This design was run with a modified .lib file in place of the original IHP SG13G2 PDK's. Gate delays, capacitances and power were changed (see the excerpt below), so these are not the results of the original IHP SG13G2. The PDK's .lef, .gds and wire RC files are unchanged.

[src/rtl/register_file_pkg.sv]
// register_file_pkg: shared CPU widths and types for decode and write-back stages
package register_file_pkg;
    localparam int DATA_WIDTH     = 32;
    localparam int REG_ADDR_WIDTH = 5;
    localparam int NUM_REGS       = 2 ** REG_ADDR_WIDTH;
    typedef logic [REG_ADDR_WIDTH-1:0] reg_addr_t;
    typedef logic [DATA_WIDTH-1:0]     word_t;
endpackage

[src/rtl/register_file.sv]
// register_file: 2-read/1-write flop-based GPR file, register 0 hardwired to zero
module register_file #(
    parameter int DATA_WIDTH = register_file_pkg::DATA_WIDTH,
    parameter int ADDR_WIDTH = register_file_pkg::REG_ADDR_WIDTH
) (
    input  logic                  clk,
    input  logic                  reset,
    input  logic [ADDR_WIDTH-1:0] inst_read_reg_addr1,
    input  logic [ADDR_WIDTH-1:0] inst_read_reg_addr2,
    input  logic [ADDR_WIDTH-1:0] reg_wr_addr,
    input  logic [DATA_WIDTH-1:0] reg_wr_data,
    input  logic                  reg_wr,
    output logic [DATA_WIDTH-1:0] reg_file_rd_data1,
    output logic [DATA_WIDTH-1:0] reg_file_rd_data2
);
    logic [DATA_WIDTH-1:0] regs [2**ADDR_WIDTH];
    always_ff @(posedge clk) begin
        if (reset)
            regs <= '{default: '0};
        else if (reg_wr && reg_wr_addr != '0)
            regs[reg_wr_addr] <= reg_wr_data;
    end
    // r0 is forced at the read mux so it reads zero even before the first reset
    always_comb begin
        reg_file_rd_data1 = inst_read_reg_addr1 == '0 ? '0 : regs[inst_read_reg_addr1];
        reg_file_rd_data2 = inst_read_reg_addr2 == '0 ? '0 : regs[inst_read_reg_addr2];
    end
endmodule

[config.mk]
export PLATFORM = ihp-sg13g2
export DESIGN_NAME = register_file
export DESIGN_NICKNAME = d
export VERILOG_FILES = /design/src/rtl/register_file_pkg.sv /design/src/rtl/register_file.sv
export SDC_FILE = /design/constraint.sdc
export NUM_CORES = 2
export LEC_CHECK = 0
export BUFFER_PORTS_ARGS = -buffer_cell sg13g2_buf_1
export CORE_MARGIN = 20
export CORE_UTILIZATION = 47
export DETAILED_ROUTE_END_ITERATION = 6
export LIB_FILES = /design/modified/sg13g2_stdcell_typ_1p20V_25C.lib
export PLACE_DENSITY = 0.6
export SETUP_SLACK_MARGIN = 0.2
export SYNTH_ARGS = -nofsm -noshare
export SYNTH_HDL_FRONTEND = slang
export SYNTH_SLANG_ARGS = --single-unit
[constraint.sdc]
create_clock -name clk -period 2.06 [get_ports clk]
set_input_delay 0.618 -clock clk [delete_from_list [all_inputs] [get_ports clk]]
set_output_delay 0.618 -clock clk [all_outputs]
set_load 0.005 [all_outputs]
[ihp-sg13g2_excerpts/config.mk]
# From ihp-sg13g2/config.mk (excerpt)
# A value set with ?= is a default, which the design's own settings replace.
export DONT_USE_CELLS += \
sg13g2_lgcp_1 \
sg13g2_sighold \
sg13g2_slgcp_1 \
sg13g2_dfrbp_2
export MIN_ROUTING_LAYER    ?= Metal2
export MAX_ROUTING_LAYER    ?= Metal5
[ihp-sg13g2_excerpts/tech.lef]
# From ihp-sg13g2/lef/sg13g2_tech.lef (excerpt)
LAYER Metal1
  TYPE ROUTING ;
  DIRECTION HORIZONTAL ;
  PITCH 0.42 ;
  WIDTH 0.16 ;
END Metal1
LAYER Metal2
  TYPE ROUTING ;
  DIRECTION VERTICAL ;
  PITCH 0.48 ;
  WIDTH 0.20 ;
END Metal2
LAYER Metal3
  TYPE ROUTING ;
  DIRECTION HORIZONTAL ;
  PITCH 0.42 ;
  WIDTH 0.20 ;
END Metal3
LAYER Metal4
  TYPE ROUTING ;
  DIRECTION VERTICAL ;
  PITCH 0.48 ;
  WIDTH 0.20 ;
END Metal4
LAYER Metal5
  TYPE ROUTING ;
  DIRECTION HORIZONTAL ;
  PITCH 0.42 ;
  WIDTH 0.20 ;
END Metal5
# From ihp-sg13g2/lef/sg13g2_stdcell.lef (excerpt)
SITE CoreSite
  CLASS CORE ;
  SIZE 0.48 BY 3.78 ;
END CoreSite
[ihp-sg13g2_excerpts/setRC.tcl]
# From ihp-sg13g2/setRC.tcl (excerpt)
# Resistance in kohm and capacitance in pF, per um of wire. Final timing uses extracted values instead.
set_layer_rc -layer Metal2 -resistance 2.53519E-03 -capacitance 1.69121E-04
set_layer_rc -layer Metal3 -resistance 1.54329E-03 -capacitance 1.82832E-04
set_layer_rc -layer Metal4 -resistance 6.31424E-04 -capacitance 1.66454E-04
set_layer_rc -layer Metal5 -resistance 6.84051E-04 -capacitance 8.57431E-05
set_wire_rc -signal -resistance 2.07259E-03 -capacitance 1.73072E-04
set_wire_rc -clock -resistance 2.48603E-03 -capacitance 1.44812E-04
[ihp-sg13g2_excerpts/modified/cells.lib]
/* modified .lib (not the original values) */
/* Excerpt of the modified library that the flow read. Cells: for some kinds of gate, the type with
   the most total area after synthesis. Some cells of the worst setup path after layout are
   included. Delay tables are given for some arcs of that path, cut to the rows and columns near its
   slews and loads. Where several tables fit an arc's edges, the slowest sets its delay; tables that
   set no delay on this path are left out. The other tables are samples, cut to their first index
   points. Everything else is left out. */
/* /design/modified/sg13g2_stdcell_typ_1p20V_25C.lib (modified) */
library (sg13g2_stdcell_typ_1p20V_25C) {
  delay_model : table_lookup;
  capacitive_load_unit (1,pf);
  leakage_power_unit : "1pW";
  time_unit : "1ns";
  voltage_unit : "1V";
  input_threshold_pct_fall : 50;
  input_threshold_pct_rise : 50;
  nom_voltage : 1.2;
  output_threshold_pct_fall : 50;
  output_threshold_pct_rise : 50;
  slew_lower_threshold_pct_fall : 20;
  slew_lower_threshold_pct_rise : 20;
  slew_upper_threshold_pct_fall : 80;
  slew_upper_threshold_pct_rise : 80;
  power_lut_template (POWER_7x7ds1) {
    variable_1 : input_transition_time;
    variable_2 : total_output_net_capacitance;
  }
  lu_table_template (TIMING_DELAY_7x7ds1) {
    variable_1 : input_net_transition;
    variable_2 : total_output_net_capacitance;
  }
  power_lut_template (passive_POWER_7x1ds1) {
    variable_1 : input_transition_time;
  }
  cell (sg13g2_a21oi_1) {
    area : 9.072;
    cell_leakage_power : 99.595;
    pin (Y) {
      direction : "output";
      function : "!((A1*A2)+B1)";
      timing () {
        related_pin : "A1";
        timing_sense : negative_unate;
        timing_type : combinational;
        cell_fall (TIMING_DELAY_7x7ds1) {
          index_1 ("0.0966, 0.174");
          index_2 ("0.001, 0.0234");
          values ( \
            "0.0487291, 0.125164", \
            "0.0616751, 0.151398" \
          );
        }
      }
    }
    pin (A1) {
      direction : "input";
      capacitance : 0.00304406;
    }
    pin (A2) {
      direction : "input";
      capacitance : 0.00307998;
    }
    pin (B1) {
      direction : "input";
      capacitance : 0.00290707;
    }
  }
  cell (sg13g2_and2_1) {
    area : 9.072;
    cell_leakage_power : 134.858;
    pin (X) {
      direction : "output";
      function : "(A*B)";
      timing () {
        related_pin : "A";
        timing_sense : positive_unate;
        timing_type : combinational;
        cell_rise (TIMING_DELAY_7x7ds1) {
          index_1 ("0.0186, 0.0966, 0.174");
          index_2 ("0.001, 0.0234");
          values ( \
            "0.0775681, 0.158046", \
            "0.11523, 0.196847", \
            "0.139945, 0.222528" \
          );
        }
      }
    }
    pin (A) {
      direction : "input";
      capacitance : 0.00325448;
    }
    pin (B) {
      direction : "input";
      capacitance : 0.00324623;
    }
  }
  cell (sg13g2_buf_16) {
    area : 45.36;
    pin (X) {
      direction : "output";
      function : "A";
      timing () {
        related_pin : "A";
        timing_sense : positive_unate;
        timing_type : combinational;
        cell_fall (TIMING_DELAY_7x7ds1) {
          index_1 ("0.0186, 0.0966, 0.174");
          index_2 ("0.001, 0.3744, 0.624");
          values ( \
            "0.0403987, 0.0829184, 0.1058", \
            "0.0641005, 0.107448, 0.130273", \
            "0.0798374, 0.124492, 0.147394" \
          );
        }
      }
    }
    pin (A) {
      direction : "input";
      capacitance : 0.0206304;
    }
  }
  cell (sg13g2_buf_8) {
    area : 23.5872;
    cell_leakage_power : 595.713;
    pin (X) {
      direction : "output";
      function : "A";
    }
    pin (A) {
      direction : "input";
      capacitance : 0.0103646;
    }
  }
  cell (sg13g2_dfrbpq_1) {
    area : 48.9888;
    cell_leakage_power : 607.514;
    pin (Q) {
      direction : "output";
      function : "IQ";
      timing () {
        related_pin : "CLK";
        timing_sense : non_unate;
        timing_type : rising_edge;
        cell_rise (TIMING_DELAY_7x7ds1) {
          index_1 ("0.0186, 0.0966, 0.174");
          index_2 ("0.001, 0.0234");
          values ( \
            "0.168817, 0.23928", \
            "0.209394, 0.280478", \
            "0.237116, 0.30807" \
          );
        }
      }
    }
    pin (CLK) {
      direction : "input";
      capacitance : 0.00299125;
      internal_power () {
        rise_power (passive_POWER_7x1ds1) {
          index_1 ("0.0186, 0.0966");
          values ( \
            "0.0125934, 0.012153" \
          );
        }
      }
    }
    pin (D) {
      direction : "input";
      capacitance : 0.00153319;
    }
    pin (RESET_B) {
      direction : "input";
      capacitance : 0.00549359;
    }
    ff (IQ,IQN) {
      clear : "RESET_B'";
      clocked_on : "CLK";
      next_state : "D";
    }
  }
  cell (sg13g2_inv_1) {
    area : 5.4432;
    cell_leakage_power : 82.5342;
    pin (Y) {
      direction : "output";
      function : "!(A)";
      timing () {
        related_pin : "A";
        timing_sense : negative_unate;
        timing_type : combinational;
        cell_rise (TIMING_DELAY_7x7ds1) {
          index_1 ("0.0186, 0.0966, 0.174");
          index_2 ("0.001, 0.0234, 0.039");
          values ( \
            "0.0238551, 0.0984804, 0.148639", \
            "0.0462067, 0.14776, 0.199917", \
            "0.0573728, 0.186795, 0.245035" \
          );
        }
      }
    }
    pin (A) {
      direction : "input";
      capacitance : 0.00324022;
    }
  }
  cell (sg13g2_mux4_1) {
    area : 38.1024;
    cell_leakage_power : 311.533;
    pin (X) {
      direction : "output";
      function : "(A0*(!S0*!S1))+(A1*(S0*!S1))+(A2*(!S0*S1))+(A3*(S0*S1))";
      timing () {
        related_pin : "S0";
        timing_sense : negative_unate;
        timing_type : combinational;
        when : "(A2 * !A3 * S1)";
        cell_rise (TIMING_DELAY_7x7ds1) {
          index_1 ("0.0186, 0.0966, 0.174");
          index_2 ("0.001, 0.0234");
          values ( \
            "0.186326, 0.271786", \
            "0.225865, 0.311671", \
            "0.252531, 0.337899" \
          );
        }
      }
      internal_power () {
        related_pin : "S1";
        rise_power (POWER_7x7ds1) {
          index_1 ("0.0186, 0.0966, 0.174");
          index_2 ("0.001, 0.0234");
          values ( \
            "0.00892376, 0.0092828", \
            "0.00927584, 0.00971072", \
            "0.00960218, 0.0099311" \
          );
        }
      }
    }
    pin (A0) {
      direction : "input";
      capacitance : 0.00383971;
    }
    pin (A1) {
      direction : "input";
      capacitance : 0.00380844;
    }
    pin (A2) {
      direction : "input";
      capacitance : 0.00383785;
    }
    pin (A3) {
      direction : "input";
      capacitance : 0.00392308;
    }
    pin (S0) {
      direction : "input";
      capacitance : 0.0113833;
    }
    pin (S1) {
      direction : "input";
      capacitance : 0.00692491;
    }
  }
  cell (sg13g2_nand2_1) {
    area : 7.2576;
    cell_leakage_power : 103.994;
    pin (Y) {
      direction : "output";
      function : "!(A*B)";
      timing () {
        related_pin : "A";
        timing_sense : negative_unate;
        timing_type : combinational;
        cell_rise (TIMING_DELAY_7x7ds1) {
          index_1 ("0.0186, 0.0966");
          index_2 ("0.001, 0.0234");
          values ( \
            "0.0206734, 0.0790429", \
            "0.0397721, 0.117857" \
          );
        }
      }
      internal_power () {
        related_pin : "B";
        rise_power (POWER_7x7ds1) {
          index_1 ("0.0186, 0.0966");
          index_2 ("0.001, 0.0234, 0.039");
          values ( \
            "0.00140025, 0.00150616, 0.00148844", \
            "0.00129074, 0.00140844, 0.00141217" \
          );
        }
      }
    }
    pin (A) {
      direction : "input";
      capacitance : 0.00328996;
    }
    pin (B) {
      direction : "input";
      capacitance : 0.00339506;
    }
  }
  cell (sg13g2_nor2_2) {
    area : 10.8864;
    cell_leakage_power : 164.202;
    pin (Y) {
      direction : "output";
      function : "!(A+B)";
    }
    pin (A) {
      direction : "input";
      capacitance : 0.00655775;
    }
    pin (B) {
      direction : "input";
      capacitance : 0.00633288;
    }
  }
  cell (sg13g2_nor3_2) {
    area : 16.3296;
    pin (Y) {
      direction : "output";
      function : "!(A+B+C)";
      timing () {
        related_pin : "B";
        timing_sense : negative_unate;
        timing_type : combinational;
        cell_rise (TIMING_DELAY_7x7ds1) {
          index_1 ("0.0186, 0.0966");
          index_2 ("0.001, 0.0468, 0.078");
          values ( \
            "0.0750491, 0.312498, 0.471708", \
            "0.103523, 0.346246, 0.506085" \
          );
        }
      }
    }
    pin (A) {
      direction : "input";
      capacitance : 0.00650845;
    }
    pin (B) {
      direction : "input";
      capacitance : 0.00649953;
    }
    pin (C) {
      direction : "input";
      capacitance : 0.00629619;
    }
  }
  cell (sg13g2_o21ai_1) {
    area : 9.072;
    cell_leakage_power : 103.845;
    pin (Y) {
      direction : "output";
      function : "!((A1+A2)*B1)";
      timing () {
        related_pin : "A1";
        timing_sense : negative_unate;
        timing_type : combinational;
        cell_rise (TIMING_DELAY_7x7ds1) {
          index_1 ("0.0186, 0.0966, 0.174");
          index_2 ("0.001, 0.0234, 0.039");
          values ( \
            "0.0768677, 0.257171, 0.380632", \
            "0.109651, 0.294437, 0.418223", \
            "0.130967, 0.32633, 0.450569" \
          );
        }
      }
    }
    pin (A1) {
      direction : "input";
      capacitance : 0.00431558;
    }
    pin (A2) {
      direction : "input";
      capacitance : 0.00427597;
    }
    pin (B1) {
      direction : "input";
      capacitance : 0.00410833;
    }
  }
  cell (sg13g2_or2_1) {
    area : 9.072;
    cell_leakage_power : 135.576;
    pin (X) {
      direction : "output";
      function : "(A+B)";
      timing () {
        related_pin : "A";
        timing_sense : positive_unate;
        timing_type : combinational;
        cell_rise (TIMING_DELAY_7x7ds1) {
          index_1 ("0.0186, 0.0966, 0.174");
          index_2 ("0.001, 0.0234, 0.039");
          values ( \
            "0.045657, 0.0990962, 0.134277", \
            "0.0757596, 0.129623, 0.164846", \
            "0.0951726, 0.14974, 0.18493" \
          );
        }
      }
    }
    pin (A) {
      direction : "input";
      capacitance : 0.00306125;
    }
    pin (B) {
      direction : "input";
      capacitance : 0.00284843;
    }
  }
  cell (sg13g2_tiehi) {
    area : 7.2576;
    cell_leakage_power : 45.2916;
    pin (L_HI) {
      direction : "output";
      function : "1";
    }
  }
}
(results with the modified .lib)
After elaboration in Yosys (flattened, before gate mapping)
Index checks and enable logic that the tools add are counted.
Storage, ports and cells
  flip-flop bits (word level): 1024
  output and inout bits: 64
Operators by class
  reductions and logical operators: 5
  mux-type cells: 11
  $lt $le $gt $ge: 4
  bitwise operators: 3
Operators with widths (count)
  bitwise mux 1024 bit: 1
  binary-select mux 32 bit (select 5 bit): 2
  2-to-1 mux 32 bit: 7
  demux 32 bit (select 5 bit): 1
  >= comparator 6 bit, second input constant: 3
  inverter 5 -> 6 bit: 3
  logical NOT 5 bit: 2
  < comparator 6 x 1 -> 1 bit, second input constant: 1
  nonzero test 5 bit: 1
  logical AND 1 bit: 2

Depth between registers and ports, before layout
  depth in word-level cells: 6
  depth in mapped cells: 10

Worst setup path before layout
Ideal clock, no wire load.
  path kind: input -> output
  start: input port inst_read_reg_addr1[0]
  end: output port reg_file_rd_data1[10]
  path slack: 0.091 ns
  buffers on the path: 3
  arrival: 1.351 ns
  cell stages on the path: 6
  path through: buf_16 -> buf_16 -> buf_8 -> mux4_1 -> mux4_1 -> mux2_1
Between the ends
  word-level cells in the longest chain between the ends: 5
  elaborated cells between the ends (all ways): 6
  classes of those cells: 4 x mux; 1 x bitwise; 1 x reduce/logical
RTL lines
  from (decl): RTL line register_file.sv:8  | input logic [ADDR_WIDTH-1:0] inst_read_reg_addr1,
  inverter 5 -> 6 bit (implied by the code): RTL line register_file.sv:25  | reg_file_rd_data1 = inst_read_reg_addr1 == '0 ? '0 : regs[inst_read_reg_addr1];
  binary-select mux 32 bit (select 5 bit): RTL line register_file.sv:25
  2-to-1 mux 32 bit (implied by the code) (2 in series): RTL line register_file.sv:25
  2-to-1 mux 32 bit *: RTL line register_file.sv:25
  to (decl): RTL line register_file.sv:13  | output logic [DATA_WIDTH-1:0] reg_file_rd_data1,
Mark *: on every way between the ends. The rest lies on a longest branch, timed or not. The select of a mux whose other input is x is not followed.

Final worst setup path
  start: input port inst_read_reg_addr2[0]
  end: output port reg_file_rd_data2[3]
Between the ends
  word-level cells in the longest chain between the ends: 5
  elaborated cells between the ends (all ways): 6
  classes of those cells: 4 x mux; 1 x bitwise; 1 x reduce/logical
RTL lines
  from (decl): RTL line register_file.sv:9  | input logic [ADDR_WIDTH-1:0] inst_read_reg_addr2,
  inverter 5 -> 6 bit (implied by the code): RTL line register_file.sv:26  | reg_file_rd_data2 = inst_read_reg_addr2 == '0 ? '0 : regs[inst_read_reg_addr2];
  binary-select mux 32 bit (select 5 bit): RTL line register_file.sv:26
  2-to-1 mux 32 bit (implied by the code) (2 in series): RTL line register_file.sv:26
  2-to-1 mux 32 bit *: RTL line register_file.sv:26
  to (decl): RTL line register_file.sv:14  | output logic [DATA_WIDTH-1:0] reg_file_rd_data2
Marks and branches as above.

The excerpt's cells in the synthesized netlist
Instances and area
  dfrbpq_1: count 992, area 48596.9 µm²
  mux4_1: count 493, area 18784.5 µm²
  nand2_1: count 2057, area 14928.9 µm²
  a21oi_1: count 967, area 8772.6 µm²
  buf_8: count 130, area 3066.3 µm²
  buf_16: count 26, area 1179.4 µm²
  or2_1: count 33, area 299.4 µm²
  nor2_2: count 18, area 196.0 µm²
  inv_1: count 33, area 179.6 µm²
  o21ai_1: count 13, area 117.9 µm²
  nor3_2: count 6, area 98.0 µm²
  and2_1: count 6, area 54.4 µm²
  tiehi: count 1, area 7.3 µm²
  types not in the excerpt (20): count 1003, area 11863.4 µm²
  total: count 5778, area 108144.6 µm²

Cell delays on the worst setup path of the routed design
With extracted wires. A load is pins plus wire; the timer also models wire resistance, so a delay can differ from the table's value at that load.
Start of the path
  path kind: input -> output
  arrival at the input port: 0.6180 ns
Arc by arc
  buf_16: timing arc A->X, edges fall->fall, wire delay to the input 0.0004 ns, slew at the input 0.0007 ns, load 0.0300 pF, arc delay 0.0381 ns, arrival at the output 0.6564 ns
  buf_16: timing arc A->X, edges fall->fall, wire delay to the input 0.0010 ns, slew at the input 0.0134 ns, load 0.0916 pF, arc delay 0.0473 ns, arrival at the output 0.7048 ns
  buf_16: timing arc A->X, edges fall->fall, wire delay to the input 0.0054 ns, slew at the input 0.0228 ns, load 0.0389 pF, arc delay 0.0458 ns, arrival at the output 0.7560 ns
  buf_16: timing arc A->X, edges fall->fall, wire delay to the input 0.0010 ns, slew at the input 0.0148 ns, load 0.0592 pF, arc delay 0.0456 ns, arrival at the output 0.8025 ns
  mux4_1: timing arc S0->X, edges fall->rise, wire delay to the input 0.0011 ns, slew at the input 0.0168 ns, load 0.0159 pF, arc delay 0.2420 ns, arrival at the output 1.0456 ns
  nor2_2: timing arc B->Y, edges rise->fall, wire delay to the input 0.0004 ns, slew at the input 0.0887 ns, load 0.0071 pF, arc delay 0.0573 ns, arrival at the output 1.1032 ns
  nor3_2: timing arc A->Y, edges fall->rise, wire delay to the input 0.0000 ns, slew at the input 0.0357 ns, load 0.0116 pF, arc delay 0.1422 ns, arrival at the output 1.2455 ns
  a21oi_1: timing arc A1->Y, edges rise->fall, wire delay to the input 0.0002 ns, slew at the input 0.1269 ns, load 0.0070 pF, arc delay 0.0757 ns, arrival at the output 1.3213 ns
  nor3_2: timing arc B->Y, edges fall->rise, wire delay to the input 0.0000 ns, slew at the input 0.0532 ns, load 0.0335 pF, arc delay 0.2569 ns, arrival at the output 1.5783 ns
  buf_2: timing arc A->X, edges rise->rise, wire delay to the input 0.0016 ns, slew at the input 0.2759 ns, load 0.0054 pF, arc delay 0.0947 ns, arrival at the output 1.6745 ns
  buf_2: timing arc A->X, edges rise->rise, wire delay to the input 0.0001 ns, slew at the input 0.0222 ns, load 0.0114 pF, arc delay 0.0471 ns, arrival at the output 1.7217 ns
At the end point
  arrival: 1.7219 ns
  required time: 1.4420 ns
  path slack: -0.2799 ns

(results with the modified .lib)
==> metrics.csv <==
stage,metric,value,unit
critical_path,cp_data_arrival_time,1.72,ns
global_routing,grt_pass1_wl,461,mm
floorplan,rows,126,
sta,finalHoldViolCount,0,
critical_path,crit_top_cell,buf_16,
critical_path,crit_chain,buf_16 -> buf_16 -> buf_16 -> buf_16 -> mux4_1 -> nor2_2 -> nor3_2 -> a21oi_1 -> nor3_2 -> buf_2 -> buf_2,
sta,rsz0062_at_grt,true,
sta,fin_hold_ws,0.311,ns
sta,worst_pin_slew,0.525,ns
critical_path,cpMaxStageDelayCell,nor3_2,
critical_path,worstPathMaxFanout,5,
worst_hold_path,min_path_type,register to register,
flow_run,maxCapViolCount,0,
global_routing,grt_antenna_before_repair,5,
power_and_ir_drop,leakage,5660,nW
routing,wirelength,334,mm
synthesis,netlist_area,108000,um2
power_and_ir_drop,power.total,53.9,mW
cells_and_area,fillers,11600,
cells_and_area,final_core_util,58.4,%
critical_path,crit_path_start_kind,primary input,
floorplan,core-area,228000,um2
critical_path,r2r_start,regs[807],
synthesis,synth_top_area_cell,dfrbpq_1,
clock_network,clock-root-buffer,buf_16,
clock_network,clkSinkCount,992,
routing,vias,51500,
clock_network,cts_tree,built,
power_and_ir_drop,p_per_area,404,nW/um2
floorplan,nWellTaps,0,
sta,final_max_slew_viol_count,0,
worst_hold_path,hp-start,regs[809],
sta,fin_skew,0,ns
critical_path,r2r_slack,1.52,ns
sta,clock.fmax,427,MHz
cells_and_area,syn_to_final_growth,23.3,%
power_and_ir_drop,peakVddDrop,13300,uV
critical_path,crit_required,1.44,ns
place,place_hpwl,256,mm
floorplan,io_pins,114,
synthesis,synth_ff_type,dfrbpq_1,
cells_and_area,regMostFlops,regs,
critical_path,path_class,primary input to output port,
clock_network,cts_made_buffers,173,
place,place.gp.congestion,0.520,
global_routing,grt_pass1_vias,49700,
place,io_buffer_count,113,
critical_path,crit_family,simple AND/OR/NAND/NOR gates,
clock_network,cts_buffer_depth,4,
clock_network,clkTransAtPathRegs,0.01,ns
critical_path,crit_buf_inv,6,
sta,fin_ws,-0.280,ns
critical_path,r2r_end,regs[807],
routing,drtPass1Iterations,7,
routing,wl_per_cell,43.7,um
synthesis,synthCells,5778,
sta,fin_crit,2.34,ns
sta,period_share,114,%
cells_and_area,nNetsFinal,7685,
clock_network,cts_htree_levels,5,
floorplan,dieArea,270000,um2
synthesis,synth_top_area_share,44.9,%
routing,drc,0,
cells_and_area,design_area,133000,um2
floorplan,die_h,520,um
global_routing,grt_overflow_total,0,
sta,setup_violations,64,
synthesis,yosys_warnings,1,
floorplan,die_x,520,um
clock_network,clock_latency,0.27,ns
global_routing,grt_max_degree,17,
cells_and_area,n_antenna_cell,0,
global_routing,grt_usage,15.4,%
clock_network,hold_buffers,0,
status,violations,"max-fanout violations, negative setup slack",
cells_and_area,top_regs,regs x992,
routing,drt_iter0_drc,4156,
synthesis,synth-seq-area-share,44.9,%
routing,viasPerCell,6.75,
cells_and_area,largest_reg_flops,992,
sta,max_slew_margin,79.0,%
synthesis,ys_types,33,
worst_hold_path,hold_path_depth,2,
synthesis,avgSynthCellArea,18.7,um2
place,placed_area,120000,um2
synthesis,yosysMostFrequentCell,nand2_1,
critical_path,end_kind,output port,
synthesis,ys_seq_elements,992,
routing,ant_nets,0,
critical_path,ff2ff_path_depth,2,
floorplan,start_util,47.4,%
synthesis,synthTopCellsByCount,"2057 x nand2_1, 992 x dfrbpq_1, 967 x a21oi_1",
critical_path,max_stage_delay,0.26,ns
cells_and_area,layout-drive-gt1-share,13.8,%
status,status,finished with violations,
sta,drv_fanout,1,
worst_hold_path,holdPathEnd,regs[809],
synthesis,synthTopCellsByArea,"dfrbpq_1 45%, mux4_1 17%, nand2_1 14%",
## final cells by class
class	count	area, um2	area share (%)
inverters	33	191	0.143
multi-input cells	4062	50200	37.6
tie cells	992	7200	5.40
repair buffers	1381	19200	14.4
clock buffers	177	8030	6.02
flip-flops and latches	992	48600	36.4
## how the worst max path moves through the flow
stage / to / start / cells after the start / slack (ns)
2_1_floorplan: reg_file_rd_data1[10] / inst_read_reg_addr1[0] / 6 / 0.10
3_3_place_gp: reg_file_rd_data1[25] / inst_read_reg_addr1[0] / 11 / -0.52
3_5_place_dp: reg_file_rd_data1[25] / inst_read_reg_addr1[0] / 11 / -0.45
4_1_cts: reg_file_rd_data1[25] / inst_read_reg_addr1[0] / 11 / -0.30
5_1_grt: reg_file_rd_data1[25] / inst_read_reg_addr1[0] / 11 / -0.37
6_report: reg_file_rd_data2[3] / inst_read_reg_addr2[0] / 11 / -0.28
## logic make-up (layout without fill, tap and decap cells)
family                 Yosys count  count (layout)  share of synthesized area [%]
buffers and inverters          723            1591                           8.81
AOI/OAI and AO/OA             1145            1145                           10.2
muxes                          692             692                           20.7
and+or+nand+nor               2225            2225                           15.4
DFF                            992             992                           44.9
other                            1             992                        0.00671
## worst register-to-register path: cells and delay by family (launching register included)
kind             cells  stage delay, ns
flip-flops           1            0.26
AND/OR/NAND/NOR      1            0.09
AO/OA/AOI/OAI        1            0.06
## through the flow
| stage | setup slack (ns) | cells | setup TNS (ns) |
|---|---|---|---|
| 4_1_cts | -0.298 | 7582 | -14.92 |
| 5_1_grt | -0.372 | 7637 | -19.08 |
| 3_3_place_gp | -0.520 | 7353 | -18.67 |
| 2_1_floorplan | 0.104 | 6769 | 0 |
| 3_5_place_dp | -0.447 | 7353 | -18.46 |
| 6_report | -0.280 | 7637 | -13.63 |
## timing repair
item,CTS,global route
endpoints found under the setup margin,64,64
gates resized for setup,300,117
pin swaps,72,64
setup buffers,52,55
## power breakdown
part           internal, mW  switching (mW)
sequential             30.0          0.0893
combinational          2.30            2.05
clock                  12.3            7.08
## per-layer routing
| layer | vias to the layer above | GRT usage (%) | part of all wire (%) | routed length [um] |
|---|---|---|---|---|
| Metal1 | 24100 | - | - | - |
| Metal2 | 25100 | 35.3 | 47 | 156000 |
| Metal3 | 2273 | 26.3 | 47 | 158000 |
| Metal4 | 77 | 0.942 | 6.0 | 20200 |
| Metal5 | - | 0.0211 | 0.20 | 684 |
## cell usage in the layout, fill, tap and decap left out, types with 4 or more instances in the layout
| cell | count |
|---|---|
| or2_1 | 33 |
| dfrbpq_1 | 992 |
| a21oi_1 | 966 |
| buf_16 | 289 |
| nor3_2 | 8 |
| mux4_1 | 493 |
| a21o_1 | 18 |
| inv_2 | 6 |
| buf_8 | 210 |
| nor2b_2 | 10 |
| tiehi | 992 |
| a22oi_1 | 73 |
| nand3b_1 | 4 |
| nand2_1 | 2041 |
| buf_2 | 274 |
| nor2_2 | 21 |
| mux2_2 | 20 |
| nand4_1 | 7 |
| nand2_2 | 49 |
| inv_1 | 27 |
| a221oi_1 | 44 |
| a21oi_2 | 31 |
| nand2b_1 | 8 |
| nor2_1 | 19 |
| nor2b_1 | 8 |
| buf_4 | 132 |
| buf_1 | 653 |
| nand3_1 | 7 |
| mux2_1 | 179 |
| o21ai_1 | 13 |
(Power assumes the default switching activity.)
